==> src/rtl/hazard_pkg.sv <==
// Shared types and defaults for the pipeline hazard controller.
package hazard_pkg;

  typedef enum logic [1:0] {
    FWD_NONE = 2'b00,
    FWD_WB   = 2'b01,
    FWD_MEM  = 2'b10
  } fwd_sel_t;

  typedef enum logic [1:0] {
    RUN    = 2'b00,
    FREEZE = 2'b01,
    ERROR  = 2'b10
  } hz_state_t;

  localparam int DEFAULT_MAX_WAIT = 16;

  // A later stage can supply rs only if it really writes a non-x0 register.
  function automatic logic reg_hit(input logic we, input logic [4:0] rd, input logic [4:0] rs);
    return we && (rd != 5'd0) && (rd == rs);
  endfunction

endpackage

==> src/rtl/hazard_unit_fwd_sel.sv <==
// Execute-stage operand forwarding select; the memory stage wins over writeback.
import hazard_pkg::*;

module fwd_sel (
  input  logic [4:0] rs,
  input  logic [4:0] rd_m,
  input  logic       reg_write_m,
  input  logic [4:0] rd_w,
  input  logic       reg_write_w,
  output fwd_sel_t   sel
);

  always_comb begin
    sel = FWD_NONE;
    if (reg_hit(reg_write_m, rd_m, rs))
      sel = FWD_MEM;
    else if (reg_hit(reg_write_w, rd_w, rs))
      sel = FWD_WB;
  end

endmodule

==> src/rtl/hazard_unit.sv <==
// Pipeline hazard controller: stall/flush decode, memory-busy freeze with watchdog, forwarding.
// Optional performance counters are built when HAZARD_PERF_EN is defined.
import hazard_pkg::*;

module hazard_unit #(
  parameter int MAX_WAIT  = DEFAULT_MAX_WAIT,
  parameter int CNT_WIDTH = 32
) (
  input  logic       clk,
  input  logic       rst_n,
  input  logic [4:0] rs1_d,
  input  logic [4:0] rs2_d,
  input  logic [4:0] rs1_e,
  input  logic [4:0] rs2_e,
  input  logic [4:0] destinationReg_e,
  input  logic       memRead_e,
  input  logic       pcSrc_e,
  input  logic [4:0] destinationReg_m,
  input  logic       regWrite_m,
  input  logic [4:0] destinationReg_w,
  input  logic       regWrite_w,
  input  logic       memBusy_m,
  output logic       stall_f,
  output logic       stall_d,
  output logic       stall_e,
  output logic       stall_m,
  output logic       flush_d,
  output logic       flush_e,
  output logic       flush_w,
  output logic [1:0] forwardA_e,
  output logic [1:0] forwardB_e,
  output logic       hazard_err
`ifdef HAZARD_PERF_EN
  ,
  output logic [CNT_WIDTH-1:0] perf_stall_cnt,
  output logic [CNT_WIDTH-1:0] perf_flush_cnt,
  output logic [CNT_WIDTH-1:0] perf_freeze_cnt
`endif
);

  localparam int WCNT_W = $clog2(MAX_WAIT + 1);

  hz_state_t         state, state_nxt;
  logic [WCNT_W-1:0] wait_cnt, wait_cnt_nxt;
  logic              load_use, freeze, redirect_do, stall_do;
  fwd_sel_t          fwd_a, fwd_b;

  fwd_sel u_fwd_a (
    .rs(rs1_e), .rd_m(destinationReg_m), .reg_write_m(regWrite_m),
    .rd_w(destinationReg_w), .reg_write_w(regWrite_w), .sel(fwd_a)
  );

  fwd_sel u_fwd_b (
    .rs(rs2_e), .rd_m(destinationReg_m), .reg_write_m(regWrite_m),
    .rd_w(destinationReg_w), .reg_write_w(regWrite_w), .sel(fwd_b)
  );

  assign load_use = memRead_e && (destinationReg_e != 5'd0) &&
                    ((destinationReg_e == rs1_d) || (destinationReg_e == rs2_d));

  // Priority: freeze > redirect > load-use. A non-busy FREEZE cycle decodes as RUN.
  assign freeze      = (state == ERROR) || memBusy_m;
  assign redirect_do = !freeze && pcSrc_e;
  assign stall_do    = !freeze && !pcSrc_e && load_use;

  always_comb begin
    state_nxt    = state;
    wait_cnt_nxt = wait_cnt;
    case (state)
      RUN: begin
        if (memBusy_m) begin
          state_nxt    = FREEZE;
          wait_cnt_nxt = WCNT_W'(1);
        end
      end
      FREEZE: begin
        if (!memBusy_m) begin
          state_nxt    = RUN;
          wait_cnt_nxt = '0;
        end else if (wait_cnt == WCNT_W'(MAX_WAIT)) begin
          state_nxt = ERROR;
        end else begin
          wait_cnt_nxt = wait_cnt + WCNT_W'(1);
        end
      end
      ERROR: state_nxt = ERROR;
      default: begin
        state_nxt    = RUN;
        wait_cnt_nxt = '0;
      end
    endcase
  end

  always_ff @(posedge clk or negedge rst_n) begin
    if (!rst_n) begin
      state    <= RUN;
      wait_cnt <= '0;
    end else begin
      state    <= state_nxt;
      wait_cnt <= wait_cnt_nxt;
    end
  end

  // Reset drives bubbles into every stage and blocks forwarding.
  always_comb begin
    stall_f    = rst_n && (freeze || stall_do);
    stall_d    = rst_n && (freeze || stall_do);
    stall_e    = rst_n && freeze;
    stall_m    = rst_n && freeze;
    flush_d    = !rst_n || redirect_do;
    flush_e    = !rst_n || redirect_do || stall_do;
    flush_w    = !rst_n || freeze;
    forwardA_e = rst_n ? fwd_a : FWD_NONE;
    forwardB_e = rst_n ? fwd_b : FWD_NONE;
    hazard_err = (state == ERROR);
  end

`ifdef HAZARD_PERF_EN
  always_ff @(posedge clk or negedge rst_n) begin
    if (!rst_n) begin
      perf_stall_cnt  <= '0;
      perf_flush_cnt  <= '0;
      perf_freeze_cnt <= '0;
    end else begin
      if (stall_do && !(&perf_stall_cnt))
        perf_stall_cnt <= perf_stall_cnt + 1'b1;
      if (redirect_do && !(&perf_flush_cnt))
        perf_flush_cnt <= perf_flush_cnt + 1'b1;
      if (freeze && !(&perf_freeze_cnt))
        perf_freeze_cnt <= perf_freeze_cnt + 1'b1;
    end
  end
`else
  // Counter width only matters when the counters are built.
  logic unused_cnt_width;
  assign unused_cnt_width = |CNT_WIDTH;
`endif

endmodule

==> config.mk <==
export PLATFORM = ihp-sg13g2
export DESIGN_NAME = hazard_unit
export DESIGN_NICKNAME = d
export VERILOG_FILES = /design/src/rtl/hazard_pkg.sv /design/src/rtl/hazard_unit_fwd_sel.sv /design/src/rtl/hazard_unit.sv
export SDC_FILE = /design/constraint.sdc
export NUM_CORES = 1
export LEC_CHECK = 0
export BUFFER_PORTS_ARGS = -buffer_cell sg13g2_buf_4
export CAP_MARGIN = 20
export CORE_AREA = 18 18 81 84
export DETAILED_ROUTE_END_ITERATION = 10
export DIE_AREA = 0 0 99 102
export PLACE_DENSITY = 0.78
export SLEW_MARGIN = 20
export SYNTH_ARGS = -nofsm -noshare
export SYNTH_HDL_FRONTEND = slang
export SYNTH_HIERARCHICAL = 1
export SYNTH_SLANG_ARGS = --single-unit
==> constraint.sdc <==
create_clock -name clk -period 1.1 [get_ports clk]
set_input_delay 0.055 -clock clk [delete_from_list [all_inputs] [get_ports clk]]
set_output_delay 0.055 -clock clk [all_outputs]
set_load 0.005 [all_outputs]
Word level (Yosys, flattened, before mapping)
Cells that the tools add are included.
{"block": "word_totals", "regBits": 7, "inputBits": 42, "output_inout_bits": 12, "word_cells": 58}
{"block": "op_classes", "add_sub_neg": 1, "n_eq_ne": 12, "muxes": 14, "bitwise_logic": 1, "n_reduce_logical": 28}
{"operator": "$eq 5x5->1", "count": 6}
{"operator": "$mux 5", "count": 3}
{"operator": "$pmux 5 s3", "count": 1}
{"operator": "$reduce_bool 5->1", "count": 3}
{"operator": "$mux 2", "count": 7}
{"operator": "$logic_and 1x1->1", "count": 13}
{"operator": "$logic_or 1x1->1", "count": 6}
{"operator": "$ne 3x3->1 const B", "count": 2}
{"operator": "$pmux 2 s3", "count": 1}
{"operator": "$add 5x1->5 const B", "count": 1}
{"operator": "$eq 5x5->1 const B", "count": 1}
{"operator": "$logic_not 1->1", "count": 3}
{"operator": "$reduce_and 3->1", "count": 1}
{"operator": "$eq 2x1->1 const B", "count": 1}
{"operator": "$eq 2x2->1 const B", "count": 1}
{"operator": "$logic_not 2->1", "count": 1}
{"operator": "$mux 1", "count": 2}
{"operator": "$ne 2x2->1 const B", "count": 1}
{"operator": "$reduce_and 2->1", "count": 1}
{"operator": "$not 1->1", "count": 1}

Longest topological paths before layout
Gate-level depths: netlist of run 1.
{"block": "depth", "ltp_word": 7, "mapped_depth": 5, "depth_no_buf": 5}

Hierarchy
Netlist of run 1, hierarchy kept.
{"mod": "hazard_unit", "instances": 1, "cells_per_inst": 69, "area_each_um2": 1016.0, "seq_area_each_um2": 342.9}
{"mod": "fwd_sel", "instances": 2, "cells_per_inst": 20, "area_each_um2": 257.6, "seq_area_each_um2": 0.0}

Least setup slack after synthesis of run 1
Ideal clock, no wire load.
{"block": "synth_timing", "path_kind": "register -> register", "from": "reg state[0]", "to": "reg state[1]", "setup_ns": 0.117, "arrival_ns": 0.590, "t_required_ns": 0.983, "setup_slack_ns": 0.393, "path_stages_with_launch": 4, "path_buffers": 0, "synth_period_minus_slack_ns": 0.707, "path_cell_list": "dfrbpq_1 -> nand2b_1 -> nor4_2 -> a21o_1"}
{"block": "synth_via", "elab_chain_cells": 3, "elab_cells_between_ends": 7, "classes_between": "eq/ne (4); mux (1); reduce/logical (2)"}
{"element": "start, declared", "line": "hazard_unit.sv:43", "rtl": "hz_state_t state, state_nxt;"}
{"element": "start signal, assigned", "line": "hazard_unit.sv:99", "rtl": "state <= state_nxt;"}
{"element": "$eq 2x1->1 / $logic_not 2->1 (equally long branches)", "line": "hazard_unit.sv:69", "rtl": "case (state)"}
{"element": "$ne 3x3->1 (no source line) / $ne 2x2->1 (equally long branches)"}
{"element": "$reduce_and 2->1 (no source line)"}
Parallel ways exist; a longest one is shown, timed or not.
A chain may end at the register's enable or synchronous reset.

Worst setup path after layout of run 1
{"block": "layout_timing", "from": "reg state[0]", "to": "out flush_e"}
{"block": "layout_via", "elab_chain_cells": 6, "elab_cells_between_ends": 8, "classes_between": "eq/ne (1); reduce/logical (7)"}
{"element": "$eq 2x2->1 *", "line": "hazard_unit.sv:62", "rtl": "assign freeze = (state == ERROR) || memBusy_m;"}
{"element": "$logic_or 1x1->1 *", "line": "hazard_unit.sv:62"}
{"element": "$logic_not 1->1 *", "line": "hazard_unit.sv:63, hazard_unit.sv:64"}
{"element": "$logic_and 1x1->1 (on tied branches)", "line": "hazard_unit.sv:63, hazard_unit.sv:64"}
{"element": "$logic_or 1x1->1 / $logic_and 1x1->1 (equally long branches)", "line": "hazard_unit.sv:111, hazard_unit.sv:64"}
{"element": "$logic_or 1x1->1 *", "line": "hazard_unit.sv:111", "rtl": "flush_e = !rst_n || redirect_do || stall_do;"}
{"element": "end, declared", "line": "hazard_unit.sv:28", "rtl": "output logic flush_e,"}
Every way passes the cells marked *; elsewhere a longest branch is shown, timed or not.

==> summary.md, run 1 <==
| Metric | Value |
|---|---|
| Rows | `17` |
| Global-route usage over all layers | `6.12%` |
| Starting density of the core | `about two fifths` |
| I/O Buffers | `53` |
| Post-CTS Repair Setup Buffers | `0` |
| Clk pin slew, worst setup/hold paths | `around 0.05 ns` |
| Layout cell share with drive strength beyond 1 | `41.2%` |
| NumNets Final | `208` |
| Maximum clock frequency | `1010 MHz` |
| 1st-iter DRT viols | `71` |
| Rel. slew slack | `92.7%` |
| Max Cap Violations | `0` |
| Req. time, crit path | `between 1 and 1.5 ns` |
| CP arrival | `0.94 ns` |
| Pin count of the biggest net entering global routing | `9` |
| Maximum clock insertion buffer count | `2` |
| Largest area contributor in the synthesized netlist | `xor2_1` |
| Syn nets | `~150` |
| First-pass GRT wire length | `6720 microns` |
| Dpl hpwl | `3770 microns` |
| Final Max Slew Viols | `0` |
| Top post-synthesis cells by area | `xor2_1 24%, dfrbpq_1 22%, nor3_2 6.4%, o21ai_1 5.3%, xnor2_1 4.7%` |
| Ant. Diodes | `0` |
| Period utilization | `90.0%` |
| Layout area overhead | `51.9%` |
| Pwr/cell area | `between 300 and 400 nW/um^2` |
| Final TNS setup | `0 ns` |
| Max-fanout violation count | `0` |
| Status | `completed` |
| Fin util | `around three fifths` |
| GPL Wtd Cong | `0.568` |
| P_leak | `123 nW` |
| Filler cells | `226` |
| Routed vias/inst | `roughly 5.6` |
| Post-Syn Area | `1530 sq um` |
| CTS Buf Count | `3` |
| VDD IR-drop max | `6.48 mV` |
| Min Tclk post-route | `around 1 ns` |
| #FFs+latches synth | `7` |
| Place WS | `0.269 ns` |
| WS Path Type | `flop to primary output` |
| Clock skew | `0.00254 ns` |
| I/O pin cnt | `between 50 and 60` |
| Synthesized area per cell | `around 14 sq um` |
| Width of the die | `between 90 and 100 microns` |
| Clk sink count | `7` |
| Post-synth top area share | `around a quarter` |
| Routed WL | `around 4300 microns` |
| Htree depth | `1` |
| Final Non-Filler Cells | `165` |
| Cts hold-fix bufs | `0` |
| PostCTS Resize Cnt | `0` |
| Crit path launch type | `flop` |
| Most frequent cells in the layout | `53 x buf_4, 25 x xor2_1, 9 x o21ai_1, 7 x inv_1, 7 x dfrbpq_1` |
| Drt drc | `0` |
| Commonest non-fill, non-tap cell in the layout | `buf_4` |
| Yosys Warn Count | `5` |
| Vias | `slightly above 900` |
| Worst Hold Slack | `0.0961 ns` |
| Worst Slack Setup Final | `0.110 ns` |
| Post-route ant nets | `0` |
| Slew at the pin closest to its max-slew limit | `0.183 ns` |
| Fin. Hold Viols | `0` |
| Pre-antenna DRT Iters | `4` |
| Yosys cell types | `26` |
| Seq/Total Area, Yosys | `22.4%` |
| Synth Flop Type | `dfrbpq_1` |
| Final-report setup violation count | `0` |
| Worst Path Max Fanout | `8` |
| Core area | `4010 sq um` |
| CP Capture Type | `primary output` |
| Die Area | `10,100 sq um` |
| Number of global-route vias before repair | `1,011` |
| Tapcell Cnt | `0` |
| Die height | `a little over 100 microns` |
| CTS tree | `built` |
| RSZ-0062 raised after global routing | `false` |
| Avg WL per Cell | `26.1 microns` |
| Clock Root Buffer | `buf_2` |
| Hold Crit Class | `primary input to asynchronous set/reset pin` |
| Mapped Cells | `around 110` |
| Initial antenna violation count | `0` |
| Clk Latency, worst-skew pair | `roughly 0.16 ns` |
| GR Overflow Total | `0` |
| Placed cells | `161` |
-- power breakdown --
part	internal (mW)	switching [mW]	total, mW
Clock	0.0568	0.0677	0.125
Combinational	0.143	0.0978	0.241
Sequential	0.353	0.0119	0.365
Total	0.553	0.177	0.731
-- logic make-up (layout without fill, tap and decap cells) --
logic type / after synthesis / in the layout / synth area share, %
simple gates: 48 / 48 / 35.7
xor+xnor: 30 / 30 / 28.4
compound gates: 15 / 15 / 9.24
buf+inv: 8 / 64 / 3.08
flops: 7 / 7 / 22.4
mux: 1 / 1 / 1.18
-- synthesized netlist by cell type, types with 4 or more instances --
master / count
o21ai_1: 9
nor2_1: 5
nor3_1: 4
inv_1: 6
xnor2_1: 5
a21oi_1: 4
nand2_1: 5
xor2_1: 25
nand3b_1: 5
dfrbpq_1: 7
nor3_2: 6
and2_1: 4
-- critical path, cell delays in order, from the launching register on --
cell	delay [ns]
dfrbpq_1	0.27
nor2b_2	0.07
nor2_1	0.11
nand2_1	0.08
o21ai_1	0.12
buf_4	0.12
-- area by class of cell --
cell class / count / area (sq um) / share of cell area, %
clock buffer: 3 / 27.2 / 1.17
clock inverter: 1 / 5.44 / 0.234
inverter: 6 / 32.7 / 1.40
multi-input combinational: 94 / 1140 / 49.1
sequential: 7 / 343 / 14.7
timing repair buffer: 54 / 777 / 33.4
-- metal layers --
metal	track usage (%)	routed length, microns	up-vias
Metal1	-	-	494
Metal2	16.5	2500	419
Metal3	8.55	1680	19
Metal4	0.329	122	0
Metal5	0	0	-
-- worst paths after layout --
path / end / startpoint / slack, ns / cells past startpoint
min in group clk: state[0] / memBusy_m / 0.10 / 3
worst min register to register: wait_cnt[4] / wait_cnt[4] / 0.36 / 2
worst max register to register: state[1] / state[0] / 0.29 / 3
worst min-delay path: state[0] / rst_n / 0.1 / 1
worst max-delay path: flush_e / state[0] / 0.11 / 5
max in group asynchronous: wait_cnt[4] / rst_n / 0.77 / 2
-- state kept, by name (all words and copies together), names as in the netlist --
signal and cells:
state 2, wait_cnt 5
-- stage by stage --
stage                     power [mW]  cell area (sq um)
after floorplan                0.464               1530
after global placement         0.602               2290
after detailed placement       0.609               2290
after CTS                      0.733               2330
after global routing           0.763               2330
final                          0.731               2330
Power figures use the tool's default switching activity.
==> run 2, diff against run 1 <==
--- a/config.mk
+++ b/config.mk
@@ -5,12 +5,13 @@
 export SDC_FILE = /design/constraint.sdc
 export NUM_CORES = 1
 export LEC_CHECK = 0
+export ABC_CLOCK_PERIOD_IN_PS = 1100
 export BUFFER_PORTS_ARGS = -buffer_cell sg13g2_buf_4
 export CAP_MARGIN = 20
 export CORE_AREA = 18 18 81 84
 export DETAILED_ROUTE_END_ITERATION = 10
 export DIE_AREA = 0 0 99 102
-export PLACE_DENSITY = 0.78
+export PLACE_DENSITY_LB_ADDON = 0.05
 export SLEW_MARGIN = 20
 export SYNTH_ARGS = -nofsm -noshare
 export SYNTH_HDL_FRONTEND = slang
==> run 2 against run 1 <==
Clock skew is 0.0020 ns higher. Global-route usage fell by 0.46 points. Maximum frequency rose by 7.4%.
==> summary.md, run 2 (synthesis results as in run 1) <==
| Metric | Value |
|---|---|
| Period utilization | `83.8% (-6.2 points)` |
| Tapcell Cnt | `0 (unchanged)` |
| Maximum clock insertion buffer count | `2 (unchanged)` |
| GPL Wtd Cong | `0.534 (-6.0%)` |
| Hold Crit Class | `primary input to flop` |
| VDD IR-drop max | `1.38 mV (-79%)` |
| Avg WL per Cell | `23.9 microns (-8.4%)` |
| Crit Reg-Reg Endpoint | `state[1]` |
| Clock skew | `0.00455 ns (+0.00201 ns)` |
| Metal3 WL | `1520 microns (-9.4%)` |
| First-pass GRT wire length | `6290 microns (-6.4%)` |
| Hold_sp | `memBusy_m` |
| CP peak stage delay | `0.24 ns (-0.03 ns)` |
| Commonest non-fill, non-tap cell in the layout | `buf_4` |
| Crit path launch type | `flop` |
| Maximum clock frequency | `1080 MHz (+7.4%)` |
| Htree depth | `1 (unchanged)` |
| Worst Slack Setup Final | `0.178 ns (+0.0685 ns)` |
| Final Max Slew Viols | `0 (unchanged)` |
| R2R Path Start | `wait_cnt[0]` |
| Die Area | `10,100 sq um (unchanged)` |
| Max-fanout violation count | `0 (unchanged)` |
| RSZ-0062 raised after global routing | `false` |
| CP Capture Type | `primary output` |
| Clk Latency, worst-skew pair | `0.15 ns (about the same)` |
| I/O Buffers | `53 (unchanged)` |
| Hold depth | `3` |
| Largest regs | `wait_cnt x5, state x2` |
| WS Path Type | `flop to primary output` |
| Reg2reg path depth | `3 (unchanged)` |
| Clk pin slew, worst setup/hold paths | `0.04 ns (about the same)` |
| Dpl hpwl | `3490 microns (-7.5%)` |
| Pin count of the biggest net entering global routing | `9 (unchanged)` |
| Status | `completed` |
| Largest register FFs | `5 (unchanged)` |
| Number of global-route vias before repair | `1,011 (unchanged)` |
| Routed vias/inst | `5.25 (-7.1%)` |
| Ant. Diodes | `0 (unchanged)` |
| Initial antenna violation count | `0 (unchanged)` |
| Starting density of the core | `38.2% (unchanged)` |
| Layout cell share with drive strength beyond 1 | `41.6% (+0.35 points)` |
| Cts hold-fix bufs | `0 (unchanged)` |
| Slew at the pin closest to its max-slew limit | `0.172 ns (-0.0115 ns)` |
| DRT Metal2 WL | `2420 microns (-3.4%)` |
| Clock Root Buffer | `buf_2` |
| CP Cell Sequence | `nor2b_2, nor2_1, nand2_1, o21ai_1, buf_4` |
| Post-route ant nets | `0 (unchanged)` |
| P_leak | `120 nW (-2.8%)` |
| Slowest CP cell | `dfrbpq_2` |
| Pwr/cell area | `309 nW/um^2 (-1.7%)` |
| NumNets Final | `209 (+0.48%)` |
| Most frequent cells in the layout | `53 x buf_4, 25 x xor2_1, 9 x o21ai_1, 7 x inv_1` |
| Top reg by flops | `wait_cnt` |
| 1st-iter DRT viols | `28 (-61%)` |
| Rel. slew slack | `93.2% (+0.46 points)` |
| Worst Path Max Fanout | `8 (unchanged)` |
| Layout area overhead | `52.5%` |
| Vias | `871 (-6.5%)` |
| CTS tree | `built` |
| Routed WL | `3960 microns (-7.8%)` |
| I/O pin cnt | `54 (unchanged)` |
| Max Cap Violations | `0 (unchanged)` |
| Req. time, crit path | `1.04 ns (about the same)` |
| Final TNS setup | `0 ns (unchanged)` |
| CP arrival | `0.87 ns (-0.07 ns)` |
| Place WS | `0.279 ns (+0.00952 ns)` |
| Min-Delay Endpoint | `state[0]` |
| Filler cells | `240 (+6.2%)` |
| Min Tclk post-route | `0.922 ns (-0.0685 ns)` |
| Global-route usage over all layers | `5.66% (-0.46 points)` |
| Drt drc | `0 (unchanged)` |
| Reg2reg setup slack | `0.30 ns (about the same)` |
| CTS Buf Count | `3 (unchanged)` |
| Final-report setup violation count | `0 (unchanged)` |
| Pre-antenna DRT Iters | `4 (unchanged)` |
| GR Overflow Total | `0 (unchanged)` |
| Clk sink count | `7 (unchanged)` |
| Fin. Hold Viols | `0 (unchanged)` |
| Core area | `4010 sq um (unchanged)` |
| Metal4 WL | `28 microns (-77%)` |
| Die height | `102 microns (unchanged)` |
| Rows | `17 (unchanged)` |
| Width of the die | `99 microns (unchanged)` |
run 2: changes by cell type in the layout (fill, tap and decap cells not counted), sizes merged:
cell,previous run,this run
buf,57,58
run 2: stage by stage:
stage | utilization (%) | cells | power [mW] | area (sq um) | hold slack [ns]
after global placement | 57.4 | 162 | 0.605 | 2300 | 0.267
after detailed placement | 57.4 | 162 | 0.609 | 2300 | 0.276
after floorplan | - | 109 | 0.464 | 1530 | 0.138
after CTS | 58.2 | 166 | 0.724 | 2330 | 0.115
after global routing | 58.2 | 166 | 0.761 | 2340 | 0.114
final | 58.2 | 166 | 0.721 | 2340 | 0.118
run 2: area by class of cell:
type	instances	area (sq um)	share of cell area, %
sequential	7	345	14.8
clock buffer	3	27.2	1.17
timing repair buffer	55	784	33.6
multi-input combinational	94	1140	48.9
clock inverter	1	5.44	0.233
inverter	6	32.7	1.40
run 2: worst max-delay path by stage:
| stage | startpoint | endpoint |
|---|---|---|
| final | state[0] | flush_e |
| after global routing | state[0] | flush_e |
| after CTS | state[0] | flush_e |
| after detailed placement | state[0] | flush_e |
| after global placement | destinationReg_m[4] | forwardB_e[0] |
| after floorplan | state[0] | state[1] |
run 2: power breakdown:
| part | internal (mW) | switching, mW | total (mW) |
|---|---|---|---|
| Sequential | 0.355 | 0.0129 | 0.368 |
| Combinational | 0.144 | 0.0940 | 0.238 |
| Clock | 0.0565 | 0.0591 | 0.116 |
| Total | 0.555 | 0.166 | 0.721 |
run 2: per-layer routing:
| layer | track usage (%) | part of all wire [%] | up-vias |
|---|---|---|---|
| Metal1 | - | - | 499 |
| Metal5 | 0 | 0 | - |
| Metal4 | 0.141 | 0.71 | 0 |
| Metal3 | 8.21 | 38 | 5 |
| Metal2 | 15.0 | 61 | 367 |
run 2: repair_timing:
| action | CTS | global route |
|---|---|---|
| gates resized for setup | 0 | 1 |
| setup endpoints to repair | 0 | 1 |
| setup buffers | 0 | 0 |
run 2: worst max-delay path, delay by kind of cell (launching register included):
| kind | cells | cell delay (ns) |
|---|---|---|
| buffers and inverters | 1 | 0.11 |
| flip-flops | 1 | 0.24 |
| AO/OA/AOI/OAI | 1 | 0.10 |
| AND/OR/NAND/NOR | 3 | 0.27 |
==> run 3, diff against run 2 <==
--- a/config.mk
+++ b/config.mk
@@ -5,12 +5,12 @@
 export SDC_FILE = /design/constraint.sdc
 export NUM_CORES = 1
 export LEC_CHECK = 0
-export ABC_CLOCK_PERIOD_IN_PS = 1100
+export ABC_AREA = 1
+export ABC_CLOCK_PERIOD_IN_PS = 800
 export BUFFER_PORTS_ARGS = -buffer_cell sg13g2_buf_4
 export CAP_MARGIN = 20
-export CORE_AREA = 18 18 81 84
+export CORE_UTILIZATION = 44
 export DETAILED_ROUTE_END_ITERATION = 10
-export DIE_AREA = 0 0 99 102
 export PLACE_DENSITY_LB_ADDON = 0.05
 export SLEW_MARGIN = 20
 export SYNTH_ARGS = -nofsm -noshare
==> constraint.sdc (replaced) <==
create_clock -name clk -period 0.8 [get_ports clk]
set_input_delay 0.04 -clock clk [delete_from_list [all_inputs] [get_ports clk]]
set_output_delay 0.04 -clock clk [all_outputs]
set_load 0.005 [all_outputs]
==> run 3 against run 2 <==
The run now ends with negative setup slack unresolved. Die area decreased by 3.7%. Clock-buffer cell count unchanged. Final area increased by 16%. Final cell count increased by 44%. Synthesized cell count increased by 57%. Critical path type unchanged.
==> summary.md, run 3 <==
| Metric | Value |
|---|---|
| Busiest layer in global routing | `Metal2` |
| GR Overflow Total | `0 (unchanged)` |
| I/O pin cnt | `54 (unchanged)` |
| Clk sink count | `7 (unchanged)` |
| Htree depth | `1 (unchanged)` |
| Pwr/cell area | `381 nW/um^2 (+23%)` |
| Clk Latency, worst-skew pair | `0.15 ns (about the same)` |
| Rows | `16 (-1)` |
| Sequential power share | `47.8% (-3.2 points)` |
| Failing checks | `negative setup slack` |
| Most frequent cell after synthesis | `nand2_1` |
| Status | `complete, but fails checks` |
| Synthesized area per cell | `10.4 sq um (-26%)` |
| Number of global-route vias before repair | `1,130 (+12%)` |
| Maximum clock insertion buffer count | `2 (unchanged)` |
| Clock network power share | `15.5% (-0.5 points)` |
| Filler cells | `197 (-18%)` |
| Post-synth top area share | `19.3% (-4.4 points)` |
| WS Path Type | `flop to primary output` |
| Pre-antenna DRT Iters | `4 (unchanged)` |
| CP arrival | `0.96 ns (+0.09 ns)` |
| Pin count of the biggest net entering global routing | `9 (unchanged)` |
| Post-Syn Area | `1780 sq um (+16%)` |
| Metal2 usage | `18.0% (+3.0 points)` |
| Largest regs | `wait_cnt x5, state x2` |
| Commonest non-fill, non-tap cell in the layout | `buf_4` |
| Place WS | `-0.0362 ns (-0.315 ns)` |
| Routed WL | `4420 microns (+11%)` |
| Power, Total | `1.03 mW (+43%)` |
| Hold Crit Class | `primary input to asynchronous set/reset pin` |
| Tapcell Cnt | `0 (unchanged)` |
| Width of the die | `98.6 microns (-0.40%)` |
| RSZ-0062 raised after global routing | `true` |
| Synth Flop Type | `dfrbpq_1` |
| First-pass GRT wire length | `6730 microns (+7.1%)` |
| Comb power frac | `36.7% (+3.7 points)` |
| Worst Path Max Fanout | `2 (-6)` |
| Initial antenna violation count | `0 (unchanged)` |
| Rel. slew slack | `93.9% (+0.73 points)` |
| Clk pin slew, worst setup/hold paths | `0.05 ns (about the same)` |
| P_leak | `89.6 nW (-25%)` |
| Dpl cell area | `2620 sq um (+14%)` |
| Mapped Cells | `171 (+57%)` |
| Final Max Slew Viols | `0 (unchanged)` |
| Final instance area | `2700 sq um (+16%)` |
| CTS Buf Count | `3 (unchanged)` |
| Max-fanout violation count | `0 (unchanged)` |
| Worst Slack Setup Final | `-0.203 ns (-0.381 ns)` |
| Most frequent cells in the layout | `51 x buf_4, 40 x nand2_1, 27 x inv_1, 19 x nor2_1, 16 x xnor2_1` |
| GR Layer Usage Metal4 | `0.0515% (-0.089 points)` |
| Die Area | `9720 sq um (-3.7%)` |
| Layout cell share with drive strength beyond 1 | `34.7% (-6.8 points)` |
| Final-report setup violation count | `12 (+12)` |
| Routed vias/inst | `4.98 (-5.1%)` |
| Layout area overhead | `51.8%` |
| VDD IR-drop max | `4.36 mV (+220%)` |
| CP Capture Type | `primary output` |
| I/O Buffers | `53 (unchanged)` |
| Die height | `98.6 microns (-3.3%)` |
| Maximum clock frequency | `997 MHz` |
| Fin. Hold Viols | `0 (unchanged)` |
| Switching pwr | `0.252 mW (+52%)` |
| Min Tclk post-route | `~1 ns` |
| CTS tree | `built` |
| Worst Hold Slack | `0.0842 ns (-0.0341 ns)` |
| Post-route ant nets | `0 (unchanged)` |
| Slew at the pin closest to its max-slew limit | `0.153 ns (-0.0184 ns)` |
| Yosys cell types | `21 (-19%)` |
| Starting density of the core | `46.8% (+8.6 points)` |
| #FFs+latches synth | `7 (unchanged)` |
| Dpl hpwl | `3900 microns (+12%)` |
| Vias | `1,190 (+37%)` |
| Clock Root Buffer | `buf_2` |
| Drt drc | `0 (unchanged)` |
| Top reg by flops | `wait_cnt` |
| Crit path launch type | `flop` |
| Yosys Warn Count | `5 (unchanged)` |
| Largest area contributor in the synthesized netlist | `dfrbpq_1` |
| NumNets Final | `282 (+35%)` |
| Syn nets | `213 (+41%)` |
| GR Layer Usage Metal3 | `8.32% (+0.10 points)` |
| Top post-synthesis cells by area | `dfrbpq_1 19%, nand2_1 17%, xnor2_1 13%, inv_1 8.3%, nor2_1 7.7%` |
| Ant. Diodes | `0 (unchanged)` |
| 1st-iter DRT viols | `56 (+100%)` |
| Commonest cells in the netlist | `41 x nand2_1, 27 x inv_1, 19 x nor2_1` |
| Seq/Total Area, Yosys | `19.3% (-3.1 points)` |
| Internal | `0.777 mW (+40%)` |
| GPL Wtd Cong | `0.527 (-1.3%)` |
| Req. time, crit path | `0.76 ns (-0.28 ns)` |
| Core area | `3800 sq um (-5.2%)` |
| Period utilization | `125%` |
| Clock skew | `0.00582 ns (+0.00127 ns)` |
| Largest register FFs | `5 (unchanged)` |
| Max Cap Violations | `0 (unchanged)` |
| Avg WL per Cell | `18.5 microns (-23%)` |
| Fin util | `71.0% (+13 points)` |
| Switching part of the total | `24.5% (+1.4 points)` |
| Global-route usage over all layers | `6.27% (+0.61 points)` |
[run 3: changes by cell type after synthesis, moves of 5 or more]
cell,delta
xnor2_1,+11
nand2_1,+36
nor2_1,+14
xor2_1,-21
nor3_2,-5
nand3b_1,-5
nand3_1,+7
nand2b_1,+5
nor2_2,+8
inv_1,+21
[run 3: timing repair]
action | CTS | global route
resized for setup | 5 | 3
setup endpoints to repair | 11 | 13
setup buffers | 1 | 2
endpoints found under the hold margin | 0 | 0
pin swaps | 1 | 6
hold buffers | 0 | 0
[run 3: area by class of cell]
| type | instances | area [sq um] | share of cell area [%] |
|---|---|---|---|
| timing repair buffer | 66 | 885 | 32.8 |
| sequential | 7 | 345 | 12.8 |
| multi-input combinational | 131 | 1250 | 46.3 |
| clock inverter | 1 | 5.44 | 0.201 |
| clock buffer | 3 | 27.2 | 1.01 |
| inverter | 31 | 189 | 6.98 |
[run 3: logic make-up after synthesis]
group / after synthesis / share of synthesized area (%)
simple gates: 94 / 43.8
buf+inv: 33 / 11.3
xor+xnor: 20 / 16.3
compound gates: 17 / 9.27
flops: 7 / 19.3
[run 3: through the flow]
stage | cells | TNS [ns]
after floorplan | 171 | 0
after global placement | 233 | 0
after detailed placement | 233 | -0.0877
after CTS | 238 | -1.05
after global routing | 239 | -2.48
final | 239 | -1.50
[run 3: worst paths after layout]
path                             start           to  slack (ns)  cells past startpoint
min reg2reg                wait_cnt[0]  wait_cnt[0]        0.33                      2
max in group asynchronous        rst_n     state[0]        0.45                      3
max reg2reg                   state[1]  wait_cnt[4]       -0.15                      7
max                           state[1]      flush_e       -0.20                      9
min in group clk             memBusy_m     state[0]        0.10                      3
min                              rst_n  wait_cnt[4]        0.08                      1
[run 3: worst max-delay path: stages, from the launching register on]
cell and delay (ns):
dfrbpq_2 0.21, inv_8 0.03, nor2_2 0.03, nor2_2 0.06
nand3_1 0.11, a21oi_2 0.08, buf_1 0.08, nand2_1 0.06
nand2b_1 0.06, buf_4 0.09
[run 3: metal layers]
metal / vias to the layer above / wire (microns)
Metal3: 25 / 1670
Metal2: 503 / 2600
Metal5: - / 5
Metal1: 659 / -
Metal4: 3 / 137
[run 3: power by group through the flow]
stage | Combinational [mW] | Clock, mW | Sequential [mW]
floorplan | 0.157 | 0 | 0.497
global placement | 0.357 | 0 | 0.497
detailed placement | 0.366 | 0 | 0.498
CTS | 0.371 | 0.163 | 0.492
global route | 0.412 | 0.184 | 0.492
finish | 0.378 | 0.159 | 0.492
